`config.mk`:
```
export PLATFORM = asap7
export DESIGN_NAME = transmitor
export DESIGN_NICKNAME = d
export VERILOG_FILES = /design/src/rtl/transmitor.sv
export SDC_FILE = /design/constraint.sdc
export NUM_CORES = 1
export LEC_CHECK = 0
export ABC_AREA = 1
export BUFFER_PORTS_ARGS = -buffer_cell BUFx2_ASAP7_75t_R
export CORE_UTILIZATION = 60
export CORNER = TC
export CTS_CLUSTER_DIAMETER = 5
export DETAILED_ROUTE_END_ITERATION = 8
export PLACE_DENSITY = 0.8
export SYNTH_ARGS = -nofsm -noshare
export SYNTH_HDL_FRONTEND = slang
export SYNTH_SLANG_ARGS = --single-unit
```
`constraint.sdc`:
```
# times in ps, capacitances in fF
create_clock -name sys_clk -period 490 [get_ports sys_clk]
set_input_delay 73.5 -clock sys_clk [delete_from_list [all_inputs] [get_ports sys_clk]]
set_output_delay 73.5 -clock sys_clk [all_outputs]
set_load 2 [all_outputs]
```
`src/rtl/transmitor.sv`:
```
// transmitor: message table -> extended Hamming(8,4) -> dibit/QPSK Gray map -> optional
// single-bit channel error -> demap -> registered received dibit (optional ECC receiver).
// Latency 2 enabled edges (6 with ERROR_CORRECT_EN); IsTransmit=0 freezes every register.
// Ports: sys_clk, reset (sync, active-low), init_tab (reload table), has_error (inject one
// error per codeword), IsTransmit (advance one dibit/clock), demodulation_out[1:0] (registered).
// Optional feature macro: ERROR_CORRECT_EN (single-error-correcting receiver with replay).
module transmitor (
  input  logic       sys_clk,
  input  logic       reset,
  input  logic       init_tab,
  input  logic       has_error,
  input  logic       IsTransmit,
  output logic [1:0] demodulation_out
);

  // Power-on contents equal the init_tab defaults: entry i = {i, ~i}.
  logic [7:0] r_tab [16] = '{8'h0F, 8'h1E, 8'h2D, 8'h3C, 8'h4B, 8'h5A, 8'h69, 8'h78,
                             8'h87, 8'h96, 8'hA5, 8'hB4, 8'hC3, 8'hD2, 8'hE1, 8'hF0};
  logic [3:0] r_addr    = 4'd0;
  logic [2:0] r_k       = 3'd0;   // [2] selects nibble, [1:0] selects dibit
  logic [2:0] r_err_pos = 3'd0;
  logic [1:0] r_tx_sym  = 2'b00;
  logic [1:0] r_out     = 2'b00;

  logic [7:0] w_byte;
  logic [3:0] w_nib;
  logic [7:0] w_cw;
  logic [7:0] w_err_mask;
  logic [7:0] w_cw_tx;
  logic [1:0] w_dibit;
  logic [1:0] w_rx;
  logic       w_en;

  function automatic logic [1:0] qpsk_map(input logic [1:0] d);
    case (d)
      2'b00:   qpsk_map = 2'd0;
      2'b01:   qpsk_map = 2'd1;
      2'b11:   qpsk_map = 2'd2;
      default: qpsk_map = 2'd3;
    endcase
  endfunction

  function automatic logic [1:0] qpsk_demap(input logic [1:0] ph);
    case (ph)
      2'd0:    qpsk_demap = 2'b00;
      2'd1:    qpsk_demap = 2'b01;
      2'd2:    qpsk_demap = 2'b11;
      default: qpsk_demap = 2'b10;
    endcase
  endfunction

  assign w_en   = reset && !init_tab && IsTransmit;
  assign w_byte = r_tab[r_addr];
  assign w_nib  = r_k[2] ? w_byte[3:0] : w_byte[7:4];

  always_comb begin
    w_cw[7:4] = w_nib;
    w_cw[3]   = w_nib[3] ^ w_nib[2] ^ w_nib[0];
    w_cw[2]   = w_nib[3] ^ w_nib[1] ^ w_nib[0];
    w_cw[1]   = w_nib[2] ^ w_nib[1] ^ w_nib[0];
    w_cw[0]   = ^w_cw[7:1];
  end

  assign w_err_mask = has_error ? (8'b1 << r_err_pos) : 8'h00;
  assign w_cw_tx    = w_cw ^ w_err_mask;

  always_comb begin
    w_dibit = 2'b00;
    case (r_k[1:0])
      2'd0:    w_dibit = w_cw_tx[7:6];
      2'd1:    w_dibit = w_cw_tx[5:4];
      2'd2:    w_dibit = w_cw_tx[3:2];
      default: w_dibit = w_cw_tx[1:0];
    endcase
  end

  // Channel: the phase is mapped and immediately demapped by the receiver.
  assign w_rx = qpsk_demap(qpsk_map(r_tx_sym));

  // Table storage has no reset; reset still wins over a simultaneous init_tab.
  always_ff @(posedge sys_clk) begin
    if (reset && init_tab) begin
      for (int i = 0; i < 16; i++) begin
        r_tab[i] <= {4'(i), ~4'(i)};
      end
    end
  end

  always_ff @(posedge sys_clk) begin
    if (!reset) begin
      r_addr    <= 4'd0;
      r_k       <= 3'd0;
      r_err_pos <= 3'd0;
      r_tx_sym  <= 2'b00;
    end else if (init_tab) begin
      r_addr <= 4'd0;
      r_k    <= 3'd0;
    end else if (IsTransmit) begin
      r_tx_sym <= w_dibit;
      r_k      <= r_k + 3'd1;
      if (r_k == 3'd7) r_addr <= r_addr + 4'd1;
      if (has_error && (r_k[1:0] == 2'd3)) r_err_pos <= r_err_pos + 3'd1;
    end
  end

`ifdef ERROR_CORRECT_EN
  // Receiver collects 4 raw dibits, corrects the codeword, then replays it MSB first.
  logic [1:0] r_raw    = 2'b00;
  logic [1:0] r_tx_ph  = 2'd0;  // dibit index travelling with r_tx_sym
  logic [1:0] r_raw_ph = 2'd0;  // dibit index travelling with r_raw
  logic [5:0] r_sh     = 6'd0;
  logic [7:0] r_hold   = 8'd0;
  logic [7:0] w_rx_cw;
  logic [2:0] w_syn;
  logic [7:0] w_flip;
  logic [7:0] w_fix;

  assign w_rx_cw = {r_sh, r_raw};
  assign w_syn   = {w_rx_cw[3] ^ w_rx_cw[7] ^ w_rx_cw[6] ^ w_rx_cw[4],
                    w_rx_cw[2] ^ w_rx_cw[7] ^ w_rx_cw[5] ^ w_rx_cw[4],
                    w_rx_cw[1] ^ w_rx_cw[6] ^ w_rx_cw[5] ^ w_rx_cw[4]};

  // Odd overall parity means a single error; even parity with a nonzero syndrome is a
  // double error and is passed through untouched.
  always_comb begin
    w_flip = 8'h00;
    if (^w_rx_cw) begin
      case (w_syn)
        3'b110:  w_flip = 8'h80;
        3'b101:  w_flip = 8'h40;
        3'b011:  w_flip = 8'h20;
        3'b111:  w_flip = 8'h10;
        3'b100:  w_flip = 8'h08;
        3'b010:  w_flip = 8'h04;
        3'b001:  w_flip = 8'h02;
        default: w_flip = 8'h01;
      endcase
    end
  end
  assign w_fix = w_rx_cw ^ w_flip;

  always_ff @(posedge sys_clk) begin
    if (!reset) begin
      r_raw    <= 2'b00;
      r_tx_ph  <= 2'd0;
      r_raw_ph <= 2'd0;
      r_sh     <= 6'd0;
      r_hold   <= 8'd0;
      r_out    <= 2'b00;
    end else if (w_en) begin
      r_raw    <= w_rx;
      r_tx_ph  <= r_k[1:0];
      r_raw_ph <= r_tx_ph;
      r_sh     <= {r_sh[3:0], r_raw};
      case (r_raw_ph)
        2'd3: begin
          r_hold <= w_fix;
          r_out  <= w_fix[7:6];
        end
        2'd0:    r_out <= r_hold[5:4];
        2'd1:    r_out <= r_hold[3:2];
        default: r_out <= r_hold[1:0];
      endcase
    end
  end
`else
  always_ff @(posedge sys_clk) begin
    if (!reset) begin
      r_out <= 2'b00;
    end else if (w_en) begin
      r_out <= w_rx;
    end
  end
`endif

  assign demodulation_out = r_out;

endmodule

```
Word-level counts from Yosys, hierarchy flattened. Memory sizes are Yosys's and may differ from the RTL's. A register that Yosys moved wholly into a read port is not among the register bits. Cells that the tools add are included.

Bits in registers: 14. RAM bits: 128. Input port bits: 5. Output and inout bits: 2. Logic and storage cells: 49. Memories kept: 1.

Memory list: r_tab (depth 16, width 8, rd ports 1, clocked after Yosys merged registers in 1, wr ports 16, line 17) `logic [7:0] r_tab [16] = '{8'h0F, 8'h1E, 8'h2D, 8'h3C, 8'h4B, 8'h5A, 8'h69, 8'h78,`.

Add/subtract/negate cells: 3. Eq/ne operators: 8. Shift-type cells: 1. Multiplexer cells: 9. Bitwise logic cells: 9. Reduce and logical (&&, ||, !) cells: 13.

Operators by type and width (count): $pmux W2 S3 (3); $mux W4 (3); $eq A2 B2 Y1 const B (4); $mux W8 (1); $shl A1 B3 Y8 const A (1); $xor A8 B8 Y8 (1); $reduce_xor A7 Y1 (1); $add A3 B1 Y3 const B (2); $eq A2 B1 Y1 const B (3); $logic_not A2 Y1 (3); $xor A1 B1 Y1 (6); $add A4 B1 Y4 const B (1); $logic_and A1 B1 Y1 (4); $reduce_and A2 Y1 (2); $eq A3 B3 Y1 const B (1); $reduce_and A3 Y1 (1); $mux W1 (2); $not A1 Y1 (2); $reduce_or A2 Y1 (1); $logic_not A1 Y1 (1).

Longest topological paths before layout. Gate-level depths: netlist of run 1.

Depth in word-level cells: 6. Mapped depth: 9. Mapped depth without buffers: 8.

Worst setup path before layout of run 1. No wires, ideal clock.

Path type: reg-to-reg. Start: register r_k[1]. End: register r_addr[1]. Library setup time: 21.1 ps. Arrival: 195.9 ps. Data required time: 468.9 ps. Setup slack: 273.0 ps. Cell stages (with the launch flop): 8. Path buffers: 0. Period minus slack after synthesis: 217.0 ps. Path through: DFFHQNx1 > NOR2x1 > NAND2x1 > NOR2x1 > AND2x2 > INVx1 > NAND2x1 > AND3x1.

Word-level cells in the longest chain between the ends: 2.

Ends and longest elaborated chain: from (decl) (line 20) `logic [2:0] r_k = 3'd0;`; from (signal assigned) (line 100) `r_k <= r_k + 3'd1;`; $eq A3 B3 Y1 (line 101) `if (r_k == 3'd7) r_addr <= r_addr + 4'd1;`; $reduce_and A2 Y1 (no source line); to (signal assigned) (line 101); to (decl) (line 19) `logic [3:0] r_addr = 4'd0;`.

No other way between the ends. A chain may end at the register's enable or synchronous reset.

Final worst setup path of run 1.
Start: register r_k[2]. End: register r_tx_sym[0].

Word-level cells in the longest chain between the ends: 6. Elaborated cells on any way between the ends: 10. Classes of those cells: mux (2); bitwise (7); reduce/logical (1).

Ends and longest elaborated chain: $mux W4 (*) (line 54) `assign w_nib = r_k[2] ? w_byte[3:0] : w_byte[7:4];`; $xor A1 B1 Y1 (on tied branches) (2 in a row) (line 60, 58, 59); $reduce_xor A7 Y1 (line 61) `w_cw[0] = ^w_cw[7:1];`; $xor A8 B8 Y8 (*) (line 65) `assign w_cw_tx = w_cw ^ w_err_mask;`; $pmux W2 S3 (*) (line 69) `case (r_k[1:0])`; to (signal assigned) (line 99) `r_tx_sym <= w_dibit;`; to (decl) (line 22) `logic [1:0] r_tx_sym = 2'b00;`.

Mark *: on every way between the ends. The rest lies on a longest branch, timed or not.

==> results of run 1 <==
[cells in the mapped netlist]
master | count | area share (%)
NAND2x1 | 20 | 9.6
XOR2x1 | 2 | 1.9
OA211x2 | 2 | 1.3
OAI21x1 | 6 | 3.9
XOR2x2 | 7 | 6.2
OR2x2 | 5 | 2.4
INVx1 | 19 | 4.6
AO21x1 | 4 | 1.9
OR3x1 | 3 | 1.4
INVx3 | 1 | 0.40
XNOR2x1 | 1 | 0.96
AOI21x1 | 13 | 8.4
AND3x1 | 5 | 2.4
BUFx12f | 1 | 1.4
AND2x2 | 6 | 2.9
DFFHQNx1 | 18 | 29
XNOR2x2 | 5 | 4.4
BUFx3 | 1 | 0.48
OR4x2 | 1 | 0.64
NOR2x1 | 24 | 12
OA21x2 | 5 | 2.8
AO32x1 | 1 | 0.64
BUFx6f | 1 | 0.80
[flip-flops by register name, indices dropped and copies added, names as in the netlist]
register          count
w_byte                4
r_addr                4
r_err_pos             3
r_tx_sym              2
r_k                   3
demodulation_out      2
[metal layers]
metal  track usage (%)  up-vias
M3                11.9       28
M4                1.96        9
M7                   0        -
M5                1.70        0
M1                   -      482
M6                   0        0
M2                13.0      570
[power by group through the flow]
| stage | Clock [mW] | Sequential (mW) | Combinational, mW |
|---|---|---|---|
| CTS | 0.0238 | 0.0443 | 0.00600 |
| global route | 0.0247 | 0.0443 | 0.00633 |
| global placement | 0 | 0.0462 | 0.00590 |
| finish | 0.0232 | 0.0443 | 0.00598 |
| detailed placement | 0 | 0.0462 | 0.00597 |
| floorplan | 0 | 0.0462 | 0.00440 |
[worst register-to-register path, stage delays in order, from the launching register on]
cell and delay [ps]:
DFFHQNx1 92, XOR2x2 63, XOR2x1 30, OR2x2 25, AOI21x1 11, AOI21x1 13
[cell families (layout without fill, tap and decap cells)]
kind of cell | after synthesis | count (layout)
and+or+nand+nor | 64 | 64
AOI/OAI and AO/OA | 31 | 31
buffers and inverters | 23 | 30
DFF | 18 | 18
xor gates and xnor gates | 15 | 15
[metrics by stage]
stage	power [mW]	util, %
2_1_floorplan	0.0506	-
3_3_place_gp	0.0521	65.4
3_5_place_dp	0.0522	65.4
4_1_cts	0.0742	66.5
5_1_grt	0.0754	66.5
6_report	0.0735	66.5
[cell usage in the layout (no fill, tap or decap), types with 6 or more instances in the layout]
master,Yosys,final
AOI21x1,13,13
BUFx2,0,9
DFFHQNx1,18,18
INVx1,19,19
OAI21x1,6,6
NOR2x1,24,24
NAND2x1,20,20
XOR2x2,7,7
AND2x2,6,6
[area by class of cell]
type                            instances  share of cell area (%)
Timing Repair Buffer                    6                    2.23
Clock buffer                            4                    1.71
Inverter                               20                    4.61
Tap cell                               40                    5.95
Sequential cell                        18                    26.8
Multi-Input combinational cell        110                    58.7
[how the worst max path moves through the flow]
stage / from / endpoint / slack (ps) / cells after the start
detailed placement: init_tab / r_err_pos[2] / 243 / 7
global route: r_k[2] / r_tx_sym[1] / 236 / 6
floorplan: r_k[1] / r_addr[1] / 273 / 7
finish: r_k[2] / r_tx_sym[0] / 245 / 5
global placement: init_tab / r_err_pos[2] / 245 / 7
CTS: r_k[2] / r_tx_sym[1] / 243 / 6
==> summary.md, run 1 <==
| Metric | Value |
|---|---|
| Clock group share of total power | 31.6% |
| Status | finished clean |
| WL final | 243 µm |
| Compound-gate portion of the synthesized area | 18.9% |
| Die Height | 7.50 µm |
| Root Buffer | BUFx2 |
| CTS hold repair buffers | 0 |
| P&R area growth vs syn | 7.95% |
| CP bufs+invs | 0 |
| RSZ-0062 raised after global routing | no |
| Worst Setup Path Type | reg -> reg |
| Post-synthesis simple-gate area fraction | 31.0% |
| DRT iter0 DRCs | 1 |
| Post-DRT Antenna Nets | 0 |
| Crit-path slowest cell | DFFHQNx1 |
| Pre-CTS WS | 243 ps |
| Post-DP HPWL | 206 µm |
| Routed wl M4 | 14 µm |
| TritonRoute pass-1 iters | 2 |
| TritonCTS buffer count | 3 |
| Fill cells | 166 |
| Vias per cell | 5.50 |
| Highest metal used | M5 |
| WL/cell | 1.23 µm |
| Unique cell type count in the Yosys netlist | 23 |
| Final setup margin | 245 ps |
| RR Startpoint | r_k[2] |
| Final Cell Area | 19.6 µm² |
| DRT M2 WL | 100 µm |
| Hold Path End | r_err_pos[1] |
| XOR/XNOR Fraction of Synth Area | 13.5% |
| Nets | 164 |
| Largest family of logic cells by synthesized area | simple AND/OR/NAND/NOR gates |
| Startpoint Class | flip-flop |
| H-Tree Depth | 1 |
| Flop pwr share | 60.3% |
| Hold_sp | reset |
| Multi-input gate area | 11.5 µm² |
| Placed cells | 194 |
| Die area | 56.3 µm² |
| Sequential element share of the synthesized area | 28.9% |
| Max-cap violations | 0 |
| Remaining DRCs | 0 |
| Sw Share | 23.4% |
| Worst reg-to-reg path cell count | 5 |
| Tmin final | 245 ps |
| Reg area | 5.25 µm² |
| Layout Cells excl Fill | 198 |
| M3 WL | 122 µm |
| Grt ovf | 0 |
| Arrival time worst endpoint | 279 ps |
| Setup-failing EPs final | 0 |
| Crit path capture type | flip-flop |
| Final hold violations | 0 |
| WP data required | 524 ps |
| Largest net degree at the start of global routing | 11 |
| Worst path cell trace | XOR2x2, XOR2x1, OR2x2, AOI21x1, AOI21x1 |
| Yosys reg bits | 18 |
| Post-route clock period utilization | 50.0% |
| Part of the power in combinational logic | 8.1% |
| Initial Utilization | 61.6% |
| Antenna diodes | 0 |
| Synth warn | 1 |
| CP top delay family | flip-flops |
| Placed cell areas | 19.3 µm² |
| Clk sinks | 18 |
| Pwr Density | 3750 nW/µm² |
| Postcts setup bufs | 0 |
| Share of cells above drive strength 1 | 26.6% |
| Clock Latency Late Sink | 45 ps |
| Die width | 7.50 µm |
| Mapped Nets | 156 |
| Maximum VDD drop | 2.77 mV |
| Core Region | 29.5 µm² |
| Hold_ws | 48.5 ps |
| Worst-path clk slew | 31 ps |
| CTS tree | built |
| Worst hold stages | 2 |
| Delay of the slowest critical-path stage | 92 ps |
| # IOs | 7 |
| Setup_tns | 0 ps |
| Post-cts sizing count | 0 |
| Slew headroom | 69.0% |
| Pint | 0.0563 mW |
| Worst hold path type | in -> reg |
| Psw | 0.0172 mW |
| Worst R2R Setup Slack | 245 ps |
| Vias in the first global route | 1084 |
| Leakage Power | 17.9 nW |
| Port bufs | 6 |
| DR vias | 1089 |
| Synthesized area | 18.2 µm² |
| F_max | 4080 MHz |
| Area share of fa/ha/maj cells after synthesis | 0% |
| Synth Instances | 151 |
| FP Rows | 20 |
| Slew @ Worst Pin | 99.1 ps |
| Clock Skew | 3.85 ps |
| Worst-path fanout max | 9 |
| Slew Viols, Final | 0 |
| Most frequent CP cell | AOI21x1 |
| Routability cong. | 0.495 |
| Global-route usage over all layers | 5.88% |
| Reg-to-Reg End | r_tx_sym[0] |
| Synthesized area per cell | 0.120 µm² |
| Wire length of the first global-routing pass | 433 µm |
| Clock tree buffer depth | 2 |
Power figures use the tool's default switching activity.
==> inputs of run 2 (changes only) <==
==> constraint.sdc (replaced) <==
# times in ps, capacitances in fF
create_clock -name sys_clk -period 230 [get_ports sys_clk]
set_input_delay 34.5 -clock sys_clk [delete_from_list [all_inputs] [get_ports sys_clk]]
set_output_delay 34.5 -clock sys_clk [all_outputs]
set_load 2 [all_outputs]
==> summary.md, run 2 (same netlist as run 1, synthesis figures left out) <==
| Metric | Value |
|---|---|
| Routability cong. | 0.490 |
| P&R area growth vs syn | 13.8% |
| Worst hold stages | 2 |
| Hold_sp | reset |
| WP data required | 263 ps |
| RSZ-0062 raised after global routing | yes |
| Post-DP HPWL | 221 µm |
| F_max | 4470 MHz |
| Layout Cells excl Fill | 210 |
| Grt ovf | 0 |
| # IOs | 7 |
| WP depth | 7 |
| Crit-path slowest cell | DFFHQNx2 |
| Post-DRT Antenna Nets | 0 |
| Remaining DRCs | 0 |
| Status | finished clean |
| Die area | 56.3 µm² |
| Clock Latency Late Sink | 45 ps |
| Tmin final | 224 ps |
| CTS tree | built |
| Die Height | 7.50 µm |
| Worst Setup Path Type | reg -> reg |
| WL final | 255 µm |
| Clock Skew | 3.71 ps |
| Worst R2R Setup Slack | 6 ps |
| RR Startpoint | r_k[2] |
| Delay of the slowest critical-path stage | 79 ps |
| Crit path capture type | flip-flop |
| CP bufs+invs | 1 |
| DRT iter0 DRCs | 5 |
| Share of cells above drive strength 1 | 32.4% |
| Worst-path fanout max | 7 |
| Most common cell after layout, fill and taps aside | NOR2x1 |
| TritonRoute pass-1 iters | 2 |
| Slew headroom | 81.2% |
| Max-cap violations | 0 |
| M3 WL | 131 µm |
| Reg-to-Reg End | r_tx_sym[1] |
| Antenna diodes | 0 |
| Largest net degree at the start of global routing | 11 |
| CTS hold repair buffers | 0 |
| Initial Utilization | 61.6% |
| Pre-CTS WS | -1.24 ps |
| Startpoint Class | flip-flop |
| Clock tree buffer depth | 2 |
| Worst hold path type | in -> reg |
| Routed wl M4 | 10 µm |
| Root Buffer | BUFx2 |
| FP Rows | 20 |
| Slew Viols, Final | 0 |
| Clk sinks | 18 |
| Wire length of the first global-routing pass | 444 µm |
| Most frequent cells in the layout | 24 x NOR2x1, 20 x NAND2x1, 19 x INVx1 |
| Arrival time worst endpoint | 257 ps |
| Core Region | 29.5 µm² |
| Worst reg-to-reg path cell count | 7 |
| Leakage Power | 20.2 nW |
| Maximum VDD drop | 4.98 mV |
| Die width | 7.50 µm |
| DR vias | 1151 |
| Worst path cell trace | BUFx3, XNOR2x2, NOR2x1, OAI21x1, AOI21x1, NOR2x1, AOI21x1 |
| CP top delay family | flip-flops |
| Worst-path clk slew | 31 ps |
| Slew @ Worst Pin | 60.0 ps |
| Setup-failing EPs final | 0 |
| Nets | 176 |
| Placed cells | 204 |
| Port bufs | 6 |
| Global-route usage over all layers | 5.93% |
| DRT M2 WL | 108 µm |
| Final setup margin | 6.31 ps |
| Pwr Density | 7690 nW/µm² |
| Final hold violations | 0 |
| Post-route clock period utilization | 97.3% |
| Hold Path End | r_err_pos[1] |
| H-Tree Depth | 1 |
| WL/cell | 1.21 µm |
| Setup_tns | 0 ps |
| TritonCTS buffer count | 3 |
| Vias per cell | 5.48 |
| Vias in the first global route | 1119 |
-- run 2: cell types whose count changed in the layout (fill, tap and decap cells not counted) --
cell | previous run | this run
BUFx3 | 0 | 12
DFFHQNx1 | 18 | 17
DFFHQNx2 | 0 | 1
-- run 2: how the worst max path moves through the flow --
stage,slack [ps],end,from
floorplan,13,r_addr[1],r_k[1]
global placement,-0.3,r_tx_sym[0],r_k[2]
detailed placement,-1,r_tx_sym[0],r_k[2]
CTS,3,r_tx_sym[0],r_k[2]
global route,-3,r_tx_sym[1],r_k[2]
finish,6,r_tx_sym[1],r_k[2]
-- run 2: area by class of cell --
class	count	area [µm²]
multi-input combinational	110	11.5
fill	148	8.79
sequential	18	5.26
timing repair buffer	18	1.49
tap	40	1.17
inverter	20	0.904
clock buffer	4	0.335
-- run 2: where the power goes --
part | switching (mW) | total (mW) | internal (mW) | leakage (nW)
sequential | 0.000747 | 0.0942 | 0.0934 | 4.01
clock | 0.0286 | 0.0500 | 0.0214 | 0.341
combinational | 0.00844 | 0.0146 | 0.00609 | 15.9
total | 0.0378 | 0.159 | 0.121 | 20.2
-- run 2: metrics by stage --
step,power (mW),util (%),hold WS [ps],instance area [µm²]
after CTS,0.159,69.6,8.80,20.5
after global placement,0.113,68.4,62.9,20.1
final,0.159,70.1,9.34,20.7
after global routing,0.162,70.1,9.65,20.7
after detailed placement,0.113,68.4,64.2,20.1
after floorplan,0.108,-,37.1,18.2
-- run 2: routing by layer --
metal | part of all wire (%) | vias to the layer above | GRT usage, %
M7 | 0 | - | 0
M6 | 0 | 0 | 0
M5 | 2.0 | 0 | 1.48
M4 | 3.9 | 8 | 1.52
M3 | 51 | 20 | 12.7
M2 | 42 | 615 | 12.9
M1 | - | 508 | -
-- run 2: what timing repair did --
action / 4_1_cts / 5_1_grt
gates resized for setup: 1 / 0
endpoints found under the setup margin: 1 / 3
setup buffers: 0 / 2
pin swaps: 0 / 2
==> inputs of run 3 (changes only) <==
--- a/config.mk
+++ b/config.mk
@@ -7,11 +7,13 @@
 export LEC_CHECK = 0
 export ABC_AREA = 1
 export BUFFER_PORTS_ARGS = -buffer_cell BUFx2_ASAP7_75t_R
-export CORE_UTILIZATION = 60
+export CELL_PAD_IN_SITES_DETAIL_PLACEMENT = 0
+export CELL_PAD_IN_SITES_GLOBAL_PLACEMENT = 1
+export CORE_UTILIZATION = 48
 export CORNER = TC
 export CTS_CLUSTER_DIAMETER = 5
 export DETAILED_ROUTE_END_ITERATION = 8
-export PLACE_DENSITY = 0.8
+export PLACE_DENSITY_LB_ADDON = 0.1
 export SYNTH_ARGS = -nofsm -noshare
 export SYNTH_HDL_FRONTEND = slang
 export SYNTH_SLANG_ARGS = --single-unit
==> summary.md, run 3 (same netlist as run 1, synthesis figures left out) <==
| Metric | Value |
|---|---|
| Status | finished clean |
| DR vias | 1149 |
| Worst hold path type | in -> reg |
| Worst reg-to-reg path cell count | 7 |
| Final hold violations | 0 |
| Tmin final | 217 ps |
| Setup-failing EPs final | 0 |
| Post-DRT Antenna Nets | 0 |
| Worst-path fanout max | 5 |
| Die Height | 8.15 µm |
| DRT iter0 DRCs | 3 |
| Postcts setup bufs | 0 |
| H-Tree Depth | 1 |
| Nets | 177 |
| RSZ-0062 raised after global routing | no |
| M3 WL | 129 µm |
| Worst Setup Path Type | reg -> reg |
| WL/cell | 1.17 µm |
| Die area | 66.4 µm² |
| Initial Utilization | 50.1% |
| Worst hold stages | 2 |
| CTS hold repair buffers | 0 |
| CTS tree | built |
| Pwr Density | 7630 nW/µm² |
| Clock Latency Late Sink | 46 ps |
| WP data required | 264 ps |
| Global-route usage over all layers | 5.23% |
| Share of cells above drive strength 1 | 32.2% |
| Vias per cell | 5.34 |
| Port bufs | 6 |
| Startpoint Class | flip-flop |
| TritonRoute pass-1 iters | 2 |
| Worst-path clk slew | 32 ps |
| Setup_tns | 0 ps |
| F_max | 4610 MHz |
| Largest net degree at the start of global routing | 11 |
| Arrival time worst endpoint | 251 ps |
| # IOs | 7 |
| Die width | 8.15 µm |
| Clock Skew | 4.04 ps |
| Crit path capture type | flip-flop |
| Leakage Power | 20.3 nW |
| Routed wl M4 | 10 µm |
| Root Buffer | BUFx2 |
| Vias in the first global route | 1161 |
| Maximum VDD drop | 2.76 mV |
| Wire length of the first global-routing pass | 452 µm |
| WL final | 252 µm |
| Pre-CTS WS | 10.2 ps |
| Remaining DRCs | 0 |
| Most frequent cells in the layout | 24 x NOR2x1, 20 x NAND2x1, 19 x INVx1 |
| Max-cap violations | 0 |
| Worst R2R Setup Slack | 13 ps |
| TritonCTS buffer count | 3 |
| Post-DP HPWL | 222 µm |
| Grt ovf | 0 |
| Core Region | 36.2 µm² |
| Clk sinks | 18 |
| Hold_sp | reset |
| Final setup margin | 12.9 ps |
| Final Cell Area | 20.8 µm² |
| Overall Power | 0.159 mW |
| RR Startpoint | r_k[2] |
| Routability cong. | 0.467 |
| Antenna diodes | 0 |
| FP Rows | 22 |
| Most common cell after layout, fill and taps aside | NOR2x1 |
| Slew @ Worst Pin | 62.0 ps |
| Clock tree buffer depth | 2 |
| Hold_ws | 8.44 ps |
| Slew headroom | 80.6% |
| DRT M2 WL | 105 µm |
| Slew Viols, Final | 0 |
| P&R area growth vs syn | 14.9% |
| Post-cts sizing count | 0 |
| Post-route clock period utilization | 94.4% |
| Placed cell areas | 20.5 µm² |
| Hold Path End | r_err_pos[1] |
| Reg-to-Reg End | w_byte[5] |
[run 3: cell count changes in the layout (fill, tap and decap cells not counted), sizes merged]
cell / before / now
BUF: 22 / 23
[run 3: through the flow]
stage,instances,utilization [%]
floorplan,151,-
global placement,211,56.6
detailed placement,211,56.6
CTS,215,57.5
global route,215,57.5
finish,215,57.5
[run 3: critical path: stages, from the launching register on]
cell      delay (ps)
DFFHQNx1          58
BUFx3             28
BUFx3             23
NOR2x1            17
AND2x2            24
INVx1             13
NAND2x1           13
AND3x1            30
[run 3: metal layers]
layer	global-route usage, %	part of all wire (%)	vias up
M1	-	-	508
M2	11.1	42	612
M3	11.0	51	23
M4	1.55	4.0	6
M5	1.62	2.0	0
M6	0	0	0
M7	0	0	-
[run 3: area by class of cell]
| type | instances | area, µm² |
|---|---|---|
| Multi-Input combinational cell | 110 | 11.5 |
| Timing Repair Buffer | 19 | 1.57 |
| Inverter | 20 | 0.904 |
| Tap cell | 44 | 1.28 |
| Clock buffer | 4 | 0.335 |
| Sequential cell | 18 | 5.25 |
| Fill cell | 227 | 15.4 |
[run 3: where the power goes]
part           total, mW  switching (mW)  leakage (nW)  internal [mW]
registers         0.0942        0.000707          3.96         0.0935
clock network     0.0502          0.0288         0.341         0.0214
logic             0.0147         0.00830          16.0        0.00642
[run 3: how the worst max path moves through the flow]
stage	start	endpoint	slack [ps]	cells after the start
2_1_floorplan	r_k[1]	r_addr[1]	13	7
3_3_place_gp	r_err_pos[2]	r_tx_sym[0]	10	8
3_5_place_dp	r_err_pos[2]	r_tx_sym[0]	10	8
4_1_cts	r_k[2]	r_tx_sym[0]	11	6
5_1_grt	r_k[2]	w_byte[5]	1	7
6_report	r_k[2]	w_byte[5]	13	7
